File: src/rtl/fft_controller_pkg.sv
// Shared types for the FFT sequencer: FSM state encoding.
package fft_controller_pkg;

  typedef enum logic [1:0] {
    IDLE  = 2'd0,
    RUN   = 2'd1,
    DRAIN = 2'd2,
    DONE  = 2'd3
  } fft_state_e;

endpackage

File: src/rtl/fft_delay_line.sv
// WIDTH x DEPTH shift register with async active-low clear.
module fft_delay_line #(
  parameter int WIDTH = 1,
  parameter int DEPTH = 1
) (
  input  logic             clk,
  input  logic             rst_n,
  input  logic [WIDTH-1:0] din,
  output logic [WIDTH-1:0] dout
);

  logic [WIDTH-1:0] pipe_q [DEPTH];

  always_ff @(posedge clk or negedge rst_n) begin
    if (!rst_n) begin
      for (int i = 0; i < DEPTH; i++) pipe_q[i] <= '0;
    end else begin
      pipe_q[0] <= din;
      for (int i = 1; i < DEPTH; i++) pipe_q[i] <= pipe_q[i-1];
    end
  end

  assign dout = pipe_q[DEPTH-1];

endmodule

File: src/rtl/fft_controller.sv
// In-place radix-2 DIT FFT sequencer: read/twiddle address generation per stage
// and a latency-matched write-back path.
//
// state | meaning
// IDLE  | waiting for start
// RUN   | one butterfly read per cycle, b = 0..FFT_SIZE/2-1
// DRAIN | no reads for PIPE cycles so the stage's writes land first
// DONE  | one-cycle done pulse
module fft_controller
  import fft_controller_pkg::*;
#(
  parameter int FFT_SIZE     = 4096,
  parameter int RD_LATENCY   = 1,
  parameter int BFLY_LATENCY = 5,
  localparam int ADDR_W      = $clog2(FFT_SIZE)
) (
  input  logic              clk,
  input  logic              rst_n,
  input  logic              start,
  output logic              busy,
  output logic              done,
  output logic              rd_en,
  output logic [ADDR_W-1:0] rd_addra,
  output logic [ADDR_W-1:0] rd_addrb,
  output logic [ADDR_W-2:0] twiddle_addr,
  output logic              wr_en,
  output logic [ADDR_W-1:0] wr_addra,
  output logic [ADDR_W-1:0] wr_addrb,
  output logic              scale
);

  localparam int LOG2N = ADDR_W;
  localparam int PIPE  = RD_LATENCY + BFLY_LATENCY;
  localparam int HALF  = FFT_SIZE / 2;
  localparam int S_W   = $clog2(LOG2N);
  localparam int CNT_W = $clog2(PIPE + 1);
  localparam int DL_W  = 2 * ADDR_W + 2;

  fft_state_e        state, state_nx;
  logic [S_W-1:0]    s, s_nx;
  logic [ADDR_W-2:0] b, b_nx;
  logic [CNT_W-1:0]  cnt, cnt_nx;

  logic [ADDR_W-1:0] b_ext, mask, addra_nx, addrb_nx;
  logic [ADDR_W-2:0] tw_nx;
  logic              run_nx;
  logic              rd_scale;
  logic [DL_W-1:0]   dl_out;

  always_comb begin
    state_nx = state;
    s_nx     = s;
    b_nx     = b;
    cnt_nx   = cnt;
    unique case (state)
      IDLE: begin
        if (start) begin
          state_nx = RUN;
          s_nx     = '0;
          b_nx     = '0;
        end
      end
      RUN: begin
        if (b == (ADDR_W-1)'(HALF - 1)) begin
          state_nx = DRAIN;
          cnt_nx   = CNT_W'(PIPE - 1);
        end else begin
          b_nx = b + 1'b1;
        end
      end
      DRAIN: begin
        if (cnt == '0) begin
          if (s == S_W'(LOG2N - 1)) begin
            state_nx = DONE;
          end else begin
            state_nx = RUN;
            s_nx     = s + 1'b1;
            b_nx     = '0;
          end
        end else begin
          cnt_nx = cnt - 1'b1;
        end
      end
      DONE: state_nx = IDLE;
      default: state_nx = IDLE;
    endcase
  end

  // (b & ~mask) << 1 is ((b >> s) << (s+1)) without needing an s+1 shift count.
  always_comb begin
    run_nx   = (state_nx == RUN);
    b_ext    = {1'b0, b_nx};
    mask     = (ADDR_W'(1) << s_nx) - ADDR_W'(1);
    addra_nx = ((b_ext & ~mask) << 1) | (b_ext & mask);
    addrb_nx = addra_nx | (ADDR_W'(1) << s_nx);
    tw_nx    = (b_nx & mask[ADDR_W-2:0]) << (S_W'(LOG2N - 1) - s_nx);
  end

  always_ff @(posedge clk or negedge rst_n) begin
    if (!rst_n) begin
      state        <= IDLE;
      s            <= '0;
      b            <= '0;
      cnt          <= '0;
      busy         <= 1'b0;
      done         <= 1'b0;
      rd_en        <= 1'b0;
      rd_addra     <= '0;
      rd_addrb     <= '0;
      twiddle_addr <= '0;
      rd_scale     <= 1'b0;
    end else begin
      state        <= state_nx;
      s            <= s_nx;
      b            <= b_nx;
      cnt          <= cnt_nx;
      busy         <= (state_nx != IDLE);
      done         <= (state_nx == DONE);
      rd_en        <= run_nx;
      rd_addra     <= run_nx ? addra_nx : '0;
      rd_addrb     <= run_nx ? addrb_nx : '0;
      twiddle_addr <= run_nx ? tw_nx : '0;
      rd_scale     <= run_nx & s_nx[0];
    end
  end

  fft_delay_line #(
    .WIDTH (DL_W),
    .DEPTH (PIPE)
  ) u_wr_delay (
    .clk   (clk),
    .rst_n (rst_n),
    .din   ({rd_en, rd_addra, rd_addrb, rd_scale}),
    .dout  (dl_out)
  );

  assign {wr_en, wr_addra, wr_addrb, scale} = dl_out;

endmodule

File: config.mk
export PLATFORM = asap7
export DESIGN_NAME = fft_controller
export DESIGN_NICKNAME = d
export VERILOG_FILES = /design/src/rtl/fft_controller_pkg.sv /design/src/rtl/fft_delay_line.sv /design/src/rtl/fft_controller.sv
export SDC_FILE = /design/constraint.sdc
export NUM_CORES = 1
export LEC_CHECK = 0
export BUFFER_PORTS_ARGS = -buffer_cell BUFx2_ASAP7_75t_R
export CORE_ASPECT_RATIO = 2
export CORE_MARGIN = 3
export CORE_UTILIZATION = 64
export CORNER = TC
export DETAILED_ROUTE_END_ITERATION = 16
export PLACE_DENSITY = 0.88
export SKIP_LAST_GASP = 1
export SYNTH_ARGS = -nofsm -noshare
export SYNTH_HDL_FRONTEND = slang
export SYNTH_SLANG_ARGS = --single-unit
File: constraint.sdc
# times in ps, capacitances in fF
create_clock -name clk -period 595 [get_ports clk]
set_clock_uncertainty 15 [all_clocks]
set_input_delay 59.5 -clock clk [delete_from_list [all_inputs] [get_ports clk]]
set_output_delay 59.5 -clock clk [all_outputs]
set_load 1 [all_outputs]
* Word-level counts from Yosys, hierarchy flattened
Cells that the tools add are included.
W data, S select, Z words.
** Word-level totals
- Register bits after elaboration :: 215
- Word-level logic and storage cells :: 65
- Input port bits :: 3
- Bits in latches :: 0
- Memory bits (writable) :: 0
- Memories kept :: 0
- Memory bits (read-only) :: 0
- Output and inout port bits :: 64
** Operators by class
- Muxes and demuxes :: 20
- $mul :: 0
- Order comparisons :: 0
- Reduce and logical (&&, ||, !) cells :: 5
- Equality and inequality tests :: 9
- Shift operators :: 2
- Divide/modulo/power cells :: 0
- $add $sub $neg :: 5
- Bitwise operators :: 7
** Operator list (number)
- $mux W11 :: 5
- $pmux W11 S3 :: 1
- $mux W12 :: 2
- $or A12 B12 Y12 :: 2
- $and A11 B11 Y11 :: 2
- $and A11 B12 Y12 :: 1
- $mux W4 :: 3
- $shl A1 B4 Y12 const A :: 1
- $sub A12 B2 Y12 const B :: 1
- $add A11 B1 Y11 const B :: 1
- $eq A11 B11 Y1 const B :: 1
- $not A11 Y11 :: 1
- $shl A11 B4 Y11 :: 1
- $mux W2 :: 4
- $pmux W2 S4 :: 1
- $pmux W4 S2 :: 1
- $eq A2 B2 Y1 const B :: 3
- $mux W3 :: 2
- $pmux W3 S2 :: 1
- $add A4 B1 Y4 const B :: 1
- $eq A2 B1 Y1 const B :: 2
- $eq A4 B4 Y1 const B :: 1
- $ne A2 B2 Y1 const B :: 2
- $reduce_bool A2 Y1 :: 2
- other kinds (6) :: 6

* Longest topological paths before layout
Gate-level depths: netlist (run 1).
- Depth after elaboration :: 11
- Mapped depth :: 11

* Cells and area by module
Synthesis (run 1) repeated with hierarchy kept, for this count alone.
** Second synthesis, totals
- Cells, all modules :: 693
- Area, all modules :: 122.108 um^2
** By module, submodules not included
- fft_delay_line :: sequential area each 59.136 um^2, area an instance 72.448 um^2, cells an instance 339, instances 1
- fft_controller :: sequential area each 22.366 um^2, area an instance 49.659 um^2, cells an instance 354, instances 1

* Worst setup path after synthesis (run 1)
OpenSTA, ideal clock, no wires.
- Path type :: flip-flop to flip-flop
- From :: register cnt[0]
- To :: register twiddle_addr[8]
- Slack :: 212.8 ps
- Data arrival time :: 348.4 ps
- Stages on the path, launching flop included :: 11
- Required time :: 561.2 ps
- Clock period less this slack :: 382.2 ps
- Buffers on the path :: 1
- Cell sequence :: DFFASRHQNx1 NAND3x1 AO31x2 OR4x2 NAND2x1 INVx2 BUFx3 AOI22x1 AO32x1 AND3x1 OA21x2
** On the way
- Longest elaborated chain between the ends :: 8
- Elaborated cells on any way between the ends :: 14
- Classes of those cells :: add/sub (2); eq/ne (1); shift (2); mux (7); bitwise (1); reduce/logical (1)
** Ends and longest elaborated chain
- start: declaration :: line fft_controller.sv:42 : logic [CNT_W-1:0] cnt, cnt_nx;
- start signal: assignment :: line fft_controller.sv:116 : cnt <= cnt_nx;
- $logic_not A3 Y1 * :: line fft_controller.sv:72 : if (cnt == '0) begin
- $mux W4 * :: line fft_controller.sv:72
- $pmux W4 S2 * :: line fft_controller.sv:55 : unique case (state)
- net s_nx[0] :: line fft_controller.sv:40 : logic [S_W-1:0] s, s_nx;
- $shl A1 B4 Y12 :: line fft_controller.sv:93 : mask = (ADDR_W'(1) << s_nx) - ADDR_W'(1);
- $sub A12 B2 Y12 :: line fft_controller.sv:93
- $and A11 B11 Y11 :: line fft_controller.sv:96 : tw_nx = (b_nx & mask[ADDR_W-2:0]) << (S_W'(LOG2N - 1) - s_nx);
- $shl A11 B4 Y11 * :: line fft_controller.sv:96
- $mux W11 * :: line fft_controller.sv:122 : twiddle_addr <= run_nx ? tw_nx : '0;
- end signal: assignment :: line fft_controller.sv:122
- end: declaration :: line fft_controller.sv:25 : output logic [ADDR_W-2:0] twiddle_addr,
The timed path passes the listed nets; every way through them passes the cells marked *.
A chain may end at the register's enable or synchronous reset.

* Worst setup path after layout (run 1)
- From :: register state[0]
- To :: register twiddle_addr[8]
** On the way
- Longest elaborated chain between the ends :: 7
- Elaborated cells on any way between the ends :: 17
- Classes of those cells :: add/sub (2); eq/ne (4); shift (2); mux (7); bitwise (1); reduce/logical (1)
** Ends and longest elaborated chain
- start: declaration :: line fft_controller.sv:39 : fft_state_e state, state_nx;
- start signal: assignment :: line fft_controller.sv:113 : state <= state_nx;
- $eq A2 B2 Y1 / $logic_not A2 Y1 (equally long branches) :: line fft_controller.sv:55
- $pmux W4 S2 :: line fft_controller.sv:55
- $shl A1 B4 Y12 :: line fft_controller.sv:93
- $sub A12 B2 Y12 :: line fft_controller.sv:93
- $and A11 B11 Y11 :: line fft_controller.sv:96
- $shl A11 B4 Y11 :: line fft_controller.sv:96
- $mux W11 * :: line fft_controller.sv:122
Mark *: on every way between the ends. The rest lies on a longest branch, timed or not.

==> results.ini, run 1 <==
[route]
via_count = 6620
drt-wirelength-per-cell_um = 1.82
routed_via_density = 5.91
dr.first_iter.drc_count = 203
route.final.wire_length_um = 2030
drt_drc_violations_left = 0
firstDrtPassIters = 4
ant_nets = 0

[timing]
rsz_0062_raised_after_global_routing = false
period_needed_ps = 511
setup-violations-final = 0
post-route-period-util_pct = 85.9
timing_max_transition_violations_final = 0
worst_slew_margin_rel_pct = 29.1
final-hold-violation-count = 0
worst_pin_slew_ps = 227
final_total_negative_setup_slack_ps = 0
max_clock_freq_ghz = 1.96

[floorplanning]
dieArea_um2 = 394
initial_core_util_pct = 65.5
core.rowCount = 70
die_h_um = 25.2
floorplan.io_pins = 67
die_w_um = 15.6
core-area_um2 = 181

[placed_design]
port_buffer_count = 66
placed_instance_area_um2 = 133
gpl.final_weighted_congestion = 0.587
dp.cells = 1080
placed_wire_length_estimate_um = 1550

[setup_path]
critical_path.slowest_cell = DFFASRHQNx1_ASAP7_75t_R
worst-path-max-fanout = 15
crit-reg2reg-capture = twiddle_addr[8]
setup.worst_path.class = flip-flop to flip-flop
cp.required_ps = 663
timing.critical_path.arrival_ps = 579
setup.worst_path.start_class = flip-flop
worstPathBufferInverterCount = 2
timing.reg2reg.worst_path_depth = 8
path_delay_family = simple AND/OR/NAND/NOR gates
worstSetupEndpointType = flip-flop
cpPeakStageDelay_ps = 104
r2r_start = state[0]
regToRegSetupSlack_ps = 84
cp_cell_sequence = INVx1, OR4x2, NAND2x1, INVx2, OR2x2, AO32x1, OA211x2, OA21x2

[final_layout]
antenna-diode-count = 0
final-instance-count-excl-fill = 1120
drive_gt1_share_pct = 20.1
syn2layout_area_growth_pct = 17.5
final_design_area_no_fill_um2 = 139
nNetsFinal = 970
final_cell_mix = DFFASRHQNx1_ASAP7_75t_R (215), TIEHIx1_ASAP7_75t_R (215), INVx1_ASAP7_75t_R (211)

[synthesis]
synthesis.area_per_instance_um2 = 0.168
seq_area_frac_synth_pct = 68.9
netlist_instances = 703
synthDominantCellAreaShare_pct = 68.9
postSynth.asyncResetShare_pct = 100
ys_ff_latch = 215
netlist-cell-type-count = 42
post-synth-top-area-cell = DFFASRHQNx1_ASAP7_75t_R
synth_area_um2 = 118
synth-main-ff-cell = DFFASRHQNx1_ASAP7_75t_R
synth.area.top_cells = DFFASRHQNx1_ASAP7_75t_R (69%), INVx1_ASAP7_75t_R (7.8%), AO21x1_ASAP7_75t_R (2.5%)
synthesis.yosys.warnings = 1

[global_route]
grt_pass1_wl_um = 3180
first_global_vias = 6212
grt_start_max_net_pins = 95
globalRouteTotalUtil_pct = 6.17
grt_overflow_total = 0

[clocking]
numClockSinks = 215
clock_pin_transition_on_the_worst_setup_and_hold_timing_paths_ps = 18
tritoncts = built
cts_setup_buffers = 0
maximum_buffer_depth_of_the_clock_tree = 3
clkLatencyLatePin_ps = 92
ctsHtreeMaxLevel = 1
numCtsBuffers = 22
cts_resizes = 0
cts_root_buffer = BUFx4_ASAP7_75t_R

[power]
p_leak_nw = 83.3
clock_power_share_pct = 31.4
power.share.combinational_pct = 18.8
power_switching_w = 0.000280
power.share.sequential_pct = 49.8
cellInternalPower_w = 0.000681
powerDensity_mw_per_mm2 = 6920
peakVddDrop_v = 0.00283
sw_frac_of_total_pct = 29.2

[worst_hold_path]
hold_path_class = input pin to asynchronous set/reset pin

[status]
status = finished clean

[run]
max_cap_viol_count = 0

==> routing by layer <==
layer,global-route usage [%],wire (um),vias to the layer above
M1,-,-,2418
M2,10.5,555,3692
M3,14.6,1160,438
M4,2.19,205,72
M5,2.39,108,0
M6,0,0,0
M7,0,0,-
==> cells by family (layout without fill, tap and decap cells) <==
group	after synthesis	in the layout	share of synthesized area, %
AOI/OAI and AO/OA	114	114	10.9
DFF	215	215	68.9
and+or+nand+nor	113	113	8.98
buffers and inverters	260	323	11.1
other	1	215	0.0370
==> how the worst max path moves through the flow <==
stage	start	to	slack (ps)	cells past startpoint
floorplan	cnt[0]	twiddle_addr[8]	213	10
global placement	state[0]	twiddle_addr[8]	115	8
detailed placement	state[0]	twiddle_addr[10]	103	9
CTS	state[0]	twiddle_addr[8]	99	8
global route	state[0]	twiddle_addr[9]	82	9
finish	state[0]	twiddle_addr[8]	84	8
==> metrics by stage <==
stage / hold WS [ps] / util [%] / worst slack [ps] / total power [W]
final: 6.70 / 76.9 / 84.2 / 0.000961
after CTS: 2.89 / 76.9 / 99.1 / 0.000967
after global placement: 31.7 / 73.7 / 115 / 0.000663
after global routing: 0.873 / 76.9 / 81.9 / 0.000995
after detailed placement: 32.0 / 73.7 / 103 / 0.000668
after floorplan: 23.3 / - / 213 / 0.000624
==> sequential cells by signal, summed over array words and instances, names as in the netlist <==
name / flops
b: 11
busy: 1
cnt: 3
done: 1
rd_addra: 12
rd_addrb: 12
rd_en: 1
rd_scale: 1
s: 4
state: 2
twiddle_addr: 11
u_wr_delay.dout: 26
u_wr_delay.pipe_q: 130
==> Yosys cell counts (7+ instances only) <==
master / instances
BUFx2_ASAP7_75t_R: 35
INVx1_ASAP7_75t_R: 211
AND2x2_ASAP7_75t_R: 30
NOR2x1_ASAP7_75t_R: 8
DFFASRHQNx1_ASAP7_75t_R: 215
AO21x1_ASAP7_75t_R: 34
OA21x2_ASAP7_75t_R: 22
AOI22x1_ASAP7_75t_R: 7
OR2x2_ASAP7_75t_R: 12
AO32x1_ASAP7_75t_R: 13
OA211x2_ASAP7_75t_R: 11
OR3x1_ASAP7_75t_R: 10
AND3x1_ASAP7_75t_R: 20
AND4x1_ASAP7_75t_R: 7
NAND2x1_ASAP7_75t_R: 12
==> cell type report <==
| type | count | area, um^2 |
|---|---|---|
| multi-input cells | 227 | 23.5 |
| well taps | 140 | 4.08 |
| clock inverters | 2 | 0.394 |
| repair buffers | 72 | 5.37 |
| inverters | 214 | 9.45 |
| clock buffers | 35 | 5.25 |
| flip-flops and latches | 215 | 81.5 |
| fillers | 811 | 41.7 |
| tie cells | 215 | 9.40 |
==> worst register-to-register path, stage by stage, from the launching register on <==
cell                     delay [ps]
DFFASRHQNx1_ASAP7_75t_R         104
INVx1_ASAP7_75t_R                68
OR4x2_ASAP7_75t_R                72
NAND2x1_ASAP7_75t_R              68
INVx2_ASAP7_75t_R                50
OR2x2_ASAP7_75t_R                36
AO32x1_ASAP7_75t_R               32
OA211x2_ASAP7_75t_R              32
OA21x2_ASAP7_75t_R               25
==> what timing repair did <==
| action | in CTS | in global routing |
|---|---|---|
| hold buffers | 3 | 0 |
| hold endpoints to repair | 114 | 0 |
| setup endpoints to repair | 0 | 0 |
==> power by group through the flow <==
stage	clock, W	combinational [W]	sequential [W]
floorplan	0	0.000149	0.000475
global placement	0	0.000178	0.000485
detailed placement	0	0.000181	0.000487
CTS	0.000305	0.000182	0.000479
global route	0.000319	0.000194	0.000482
finish	0.000302	0.000181	0.000479
(Power assumes the default switching activity.)
==> inputs of run 2 (changes only) <==
Clock period 595 ps to 630 ps, I/O delays scaled along.
==> run 2 against run 1 <==
Effect of this change: first-iteration DRC count increased by 6.9%; maximum frequency is 0.46% higher; the run now ends with slew limit unresolved; clock power decreased by 11%; count of clock-buffer cells in the layout down 1; critical path type unchanged; utilization is 0.38 points lower.
==> results.ini, run 2 (synthesized netlist as in run 1, its figures left out) <==
[final_layout]
largest_register_ffs = 130  ; unchanged
antenna-diode-count = 0  ; unchanged
largest_register = u_wr_delay.pipe_q
nNetsFinal = 967  ; -0.31%
n_fill_cell = 871  ; +7.4%
final_cell_mix = DFFASRHQNx1_ASAP7_75t_R (215), TIEHIx1_ASAP7_75t_R (215), INVx1_ASAP7_75t_R (211)
syn2layout_area_growth_pct = 17.0
drive_gt1_share_pct = 19.8  ; -0.33 points

[setup_path]
cpPeakStageDelay_ps = 102  ; -2 ps
worstSetupEndpointType = flip-flop
critical_path.slowest_cell = DFFASRHQNx1_ASAP7_75t_R
path_delay_family = simple AND/OR/NAND/NOR gates
worstPathBufferInverterCount = 2  ; unchanged
cp_cell_sequence = INVx1, OA21x2, OR2x2, AND2x2, INVx1, AND3x1, OA21x2, OA21x2, AO21x1
cp.required_ps = 687  ; +24 ps
setup.worst_path.class = flip-flop to flip-flop
worst-path-max-fanout = 14  ; -1
timing.critical_path.arrival_ps = 565  ; -14 ps
crit_path_frequent_cell = OA21x2_ASAP7_75t_R
setup.worst_path.start_class = flip-flop

[clocking]
cts_root_buffer = BUFx4_ASAP7_75t_R
cts_hold_repair.buffers = 2  ; -1
ctsHtreeMaxLevel = 1  ; unchanged
cts_setup_buffers = 0  ; unchanged
cts_resizes = 0  ; unchanged
clock_pin_transition_on_the_worst_setup_and_hold_timing_paths_ps = 16  ; -2 ps
numClockSinks = 215  ; unchanged
maximum_buffer_depth_of_the_clock_tree = 3  ; unchanged
numCtsBuffers = 21  ; -4.5%
clkLatencyLatePin_ps = 93  ; about the same
tritoncts = built

[timing]
worst_pin_slew_ps = 412  ; +185 ps
final_total_negative_setup_slack_ps = 0  ; unchanged
worst_hold_margin_ps = 2.47  ; -4.22 ps
max_clock_freq_ghz = 1.97  ; +0.46%
post-route-period-util_pct = 80.7  ; -5.1 points
worst_slew_margin_rel_pct = -28.7  ; -58 points
setup-violations-final = 0  ; unchanged
rsz_0062_raised_after_global_routing = false
timing_max_transition_violations_final = 109  ; +109
final-hold-violation-count = 0  ; unchanged
period_needed_ps = 508  ; -2.36 ps

[global_route]
grt_start_max_net_pins = 178  ; +87%
first_global_vias = 6148  ; -1.0%
grt_overflow_total = 0  ; unchanged
grt_pass1_wl_um = 3130  ; -1.7%
globalRouteTotalUtil_pct = 6.03  ; -0.15 points

[floorplanning]
dieArea_um2 = 394  ; unchanged
floorplan.io_pins = 67  ; unchanged
initial_core_util_pct = 65.5  ; unchanged
die_h_um = 25.2  ; unchanged
core.rowCount = 70  ; unchanged
die_w_um = 15.6  ; unchanged
core-area_um2 = 181  ; unchanged

[power]
powerDensity_mw_per_mm2 = 6440  ; -6.9%
peakVddDrop_v = 0.00263  ; -6.8%
p_leak_nw = 82.6  ; -0.87%

[route]
drt_drc_violations_left = 0  ; unchanged
firstDrtPassIters = 4  ; unchanged
route.final.wire_length_um = 2000  ; -1.9%
via_count = 6573  ; -0.71%
ant_nets = 0  ; unchanged
drt-wirelength-per-cell_um = 1.79  ; -1.6%
dr.first_iter.drc_count = 217  ; +6.9%
routed_via_density = 5.89  ; -0.35%

[placed_design]
gpl.final_weighted_congestion = 0.599  ; +2.0%
placed_wire_length_estimate_um = 1530  ; -0.94%
port_buffer_count = 66  ; unchanged

[status]
status = complete, but fails checks
failed_checks = slew limit

[run]
max_cap_viol_count = 0  ; unchanged

[worst_hold_path]
hold_path_class = input pin to asynchronous set/reset pin

[run 2: through the flow]
step | instance area (um^2) | utilization (%) | power, W | std cells | setup slack, ps
after floorplan | 128 | - | 0.000589 | 917 | 248
after detailed placement | 133 | 73.7 | 0.000630 | 1078 | 135
after global placement | 133 | 73.7 | 0.000626 | 1078 | 147
after global routing | 138 | 76.6 | 0.000922 | 1116 | 112
after CTS | 138 | 76.5 | 0.000896 | 1115 | 131
final | 138 | 76.6 | 0.000891 | 1116 | 122
[run 2: final cells by class]
type / instances / area (um^2) / area share (%)
clock buffer: 34 / 4.94 / 3.57
tie: 215 / 9.40 / 6.80
clock inverter: 1 / 0.0729 / 0.0527
timing repair buffer: 70 / 5.31 / 3.84
inverter: 214 / 9.45 / 6.83
sequential: 215 / 81.5 / 58.9
tap: 140 / 4.08 / 2.95
multi-input combinational: 227 / 23.5 / 17.0
[run 2: worst paths after layout]
| kind | start | endpoint | slack [ps] | cells past startpoint |
|---|---|---|---|---|
| worst max-delay path | state[1] | twiddle_addr[7] | 122 | 9 |
| min in group clk | start | busy | 18 | 3 |
| worst min-delay path | rst_n | u_wr_delay.pipe_q[43] | 2 | 4 |
| worst max register to register | state[1] | twiddle_addr[7] | 122 | 9 |
| max in group asynchronous | rst_n | rd_addrb[6] | 459 | 4 |
| worst min register to register | u_wr_delay.pipe_q[67] | u_wr_delay.pipe_q[41] | 26 | 1 |
[run 2: metal layers]
layer  up-vias  GRT usage (%)  wire length, um
M2        3653           10.3              540
M5           0           2.14              108
M3         414           14.3             1140
M4          95           2.26              211
M7           -              0                0
M6           0              0                0
M1        2411              -                -
[run 2: tightest hold or removal path: stages]
cell and delay, ps:
BUFx2_ASAP7_75t_R 13, BUFx2_ASAP7_75t_R 17, BUFx6f_ASAP7_75t_R 15, BUFx10_ASAP7_75t_R 34
[run 2: report_power, final]
part	switching, W	leakage [nW]	internal [W]
sequential	0.0000354	33.5	0.000416
clock	0.000123	6.54	0.000146
combinational	0.000100	42.6	0.0000698
total	0.000259	82.6	0.000632
==> inputs of run 3 (changes only) <==
Settings changed: CORE_UTILIZATION 64 to 54, PLACE_DENSITY 0.88 to 0.79.
Clock period 630 ps to 450 ps, I/O delays scaled along.
==> run 3 against run 2 <==
Effect of this change: final cell count rose by 2.8%; combinational power up 44%; register-to-register slack got worse by 89 ps; total power up 45%; the flow now finishes without violations; setup slack worse by 89 ps; sequential power increased by 39%; count of clock-buffer cells in the layout increased by 4; flip-flop and latch count did not move.
==> results.ini, run 3 (synthesized netlist as in run 1, its figures left out) <==
[power]
cellInternalPower_w = 0.000922  ; +46%
power.share.combinational_pct = 19.0  ; about the same
power.share.sequential_pct = 48.7  ; -2.0 points
power_switching_w = 0.000369  ; +42%
p_leak_nw = 86.1  ; +4.2%
powerDensity_mw_per_mm2 = 9170  ; +42%
clock_power_share_pct = 32.3  ; +2.1 points
sw_frac_of_total_pct = 28.6  ; -0.50 points
peakVddDrop_v = 0.00530  ; +100%

[floorplanning]
dieArea_um2 = 443  ; +13%
floorplan.io_pins = 67  ; unchanged
core.rowCount = 76  ; +8.6%
die_h_um = 26.9  ; +6.8%
core-area_um2 = 214  ; +18%
die_w_um = 16.5  ; +5.5%
initial_core_util_pct = 55.3  ; -10 points

[timing]
final_total_negative_setup_slack_ps = 0  ; unchanged
worst_slew_margin_rel_pct = 59.3  ; +88 points
worst_pin_slew_ps = 130  ; -282 ps
timing_max_transition_violations_final = 0  ; -100%
max_clock_freq_ghz = 2.39  ; +22%
worst_hold_margin_ps = 12.8  ; +10.3 ps
final-hold-violation-count = 0  ; unchanged
setup-violations-final = 0  ; unchanged
post-route-period-util_pct = 92.9  ; +12 points
rsz_0062_raised_after_global_routing = false
period_needed_ps = 418  ; -90.6 ps

[final_layout]
nNetsFinal = 983  ; +1.7%
largest_register_ffs = 130  ; unchanged
n_fill_cell = 1115  ; +28%
final-instance-count-excl-fill = 1147  ; +2.8%
antenna-diode-count = 0  ; unchanged
final_cell_mix = DFFASRHQNx1_ASAP7_75t_R (215), TIEHIx1_ASAP7_75t_R (215), INVx1_ASAP7_75t_R (211)
syn2layout_area_growth_pct = 19.1
drive_gt1_share_pct = 21.3  ; +1.5 points
largest_register = u_wr_delay.pipe_q

[setup_path]
path_delay_family = simple AND/OR/NAND/NOR gates
worst-path-max-fanout = 17  ; +3
worstPathBufferInverterCount = 1  ; -1
regToRegSetupSlack_ps = 32  ; -89 ps
worstSetupEndpointType = flip-flop
cp_cell_sequence = NOR2x1, OA211x2, AO21x1, OR2x2, INVx4, AND3x1, OA211x2, AO21x1, AND2x2, AO21x1
setup.worst_path.class = flip-flop to flip-flop
setup.worst_path.start_class = flip-flop
critical_path.slowest_cell = DFFASRHQNx1_ASAP7_75t_R
crit_path_frequent_cell = AO21x1_ASAP7_75t_R
cpPeakStageDelay_ps = 77  ; -25 ps
timing.critical_path.arrival_ps = 474  ; -91 ps
cp.required_ps = 506  ; -180 ps

[route]
firstDrtPassIters = 3  ; -1
routed_via_density = 5.80  ; -1.5%
drt_drc_violations_left = 0  ; unchanged
ant_nets = 0  ; unchanged
route.final.wire_length_um = 2060  ; +3.4%
drt-wirelength-per-cell_um = 1.80  ; +0.56%
dr.first_iter.drc_count = 191  ; -12%
via_count = 6655  ; +1.2%

[placed_design]
placed_wire_length_estimate_um = 1550  ; +1.4%
gpl.final_weighted_congestion = 0.572  ; -4.5%
port_buffer_count = 66  ; unchanged
dp.cells = 1103  ; +2.3%

[worst_hold_path]
hold_path_class = input pin to asynchronous set/reset pin

[run]
max_cap_viol_count = 0  ; unchanged

[clocking]
clock_pin_transition_on_the_worst_setup_and_hold_timing_paths_ps = 18  ; +2 ps
ctsHtreeMaxLevel = 1  ; unchanged
cts_root_buffer = BUFx4_ASAP7_75t_R
numCtsBuffers = 22  ; +4.8%
numClockSinks = 215  ; unchanged
cts_setup_buffers = 0  ; unchanged
maximum_buffer_depth_of_the_clock_tree = 3  ; unchanged
tritoncts = built
clkLatencyLatePin_ps = 92  ; about the same

[global_route]
grt_start_max_net_pins = 78  ; -56%
grt_pass1_wl_um = 3240  ; +3.5%
first_global_vias = 6284  ; +2.2%
globalRouteTotalUtil_pct = 5.56  ; -0.46 points
grt_overflow_total = 0  ; unchanged

[status]
status = finished clean

run 3: worst paths after layout:
check / startpoint / to / cells after the start
worst max-delay path: s[0] / rd_addrb[10] / 10
worst min-delay path: rst_n / u_wr_delay.pipe_q[53] / 5
worst max register to register: s[0] / rd_addrb[10] / 10
worst min register to register: u_wr_delay.pipe_q[28] / u_wr_delay.dout[2] / 1
max in group asynchronous: rst_n / twiddle_addr[9] / 5
min in group clk: start / busy / 4
run 3: worst min-delay path: stages:
cell	delay (ps)
BUFx2_ASAP7_75t_R	13
BUFx2_ASAP7_75t_R	15
BUFx2_ASAP7_75t_R	17
BUFx6f_ASAP7_75t_R	17
BUFx8_ASAP7_75t_R	44
run 3: repair_timing:
item                                   in CTS  in global routing
endpoints found under the hold margin      65                  0
hold buffers                                5                  0
setup endpoints to repair                   0                  0
run 3: cell type report:
cell class | count | area (um^2) | share of cell area [%]
well taps | 152 | 4.43 | 3.15
clock inverters | 1 | 0.117 | 0.0829
multi-input cells | 227 | 23.5 | 16.7
repair buffers | 85 | 6.63 | 4.71
flip-flops and latches | 215 | 81.5 | 57.9
tie cells | 215 | 9.40 | 6.68
inverters | 214 | 9.45 | 6.71
clock buffers | 38 | 5.70 | 4.05
run 3: metal layers:
layer	global-route usage, %	vias to the layer above	routed length, um
M5	1.35	0	64
M4	2.27	66	231
M3	13.4	370	1200
M1	-	2446	-
M2	9.58	3773	561
M6	0	0	0
M7	0	-	0
run 3: through the flow:
| step | util, % | setup slack [ps] | power [W] | instance area [um^2] |
|---|---|---|---|---|
| after floorplan | - | 67.8 | 0.000825 | 128 |
| after global placement | 62.9 | 46.9 | 0.000879 | 134 |
| after detailed placement | 62.9 | 42.6 | 0.000885 | 134 |
| after CTS | 65.8 | 35.9 | 0.00130 | 141 |
| after global routing | 65.8 | 20.0 | 0.00134 | 141 |
| final | 65.8 | 32.1 | 0.00129 | 141 |
run 3: power groups by stage:
stage / clock, W / sequential, W / combinational [W]
final: 0.000417 / 0.000628 / 0.000245
after global routing: 0.000442 / 0.000634 / 0.000263
after CTS: 0.000425 / 0.000629 / 0.000247
after detailed placement: 0 / 0.000640 / 0.000245
after global placement: 0 / 0.000637 / 0.000242
after floorplan: 0 / 0.000629 / 0.000196
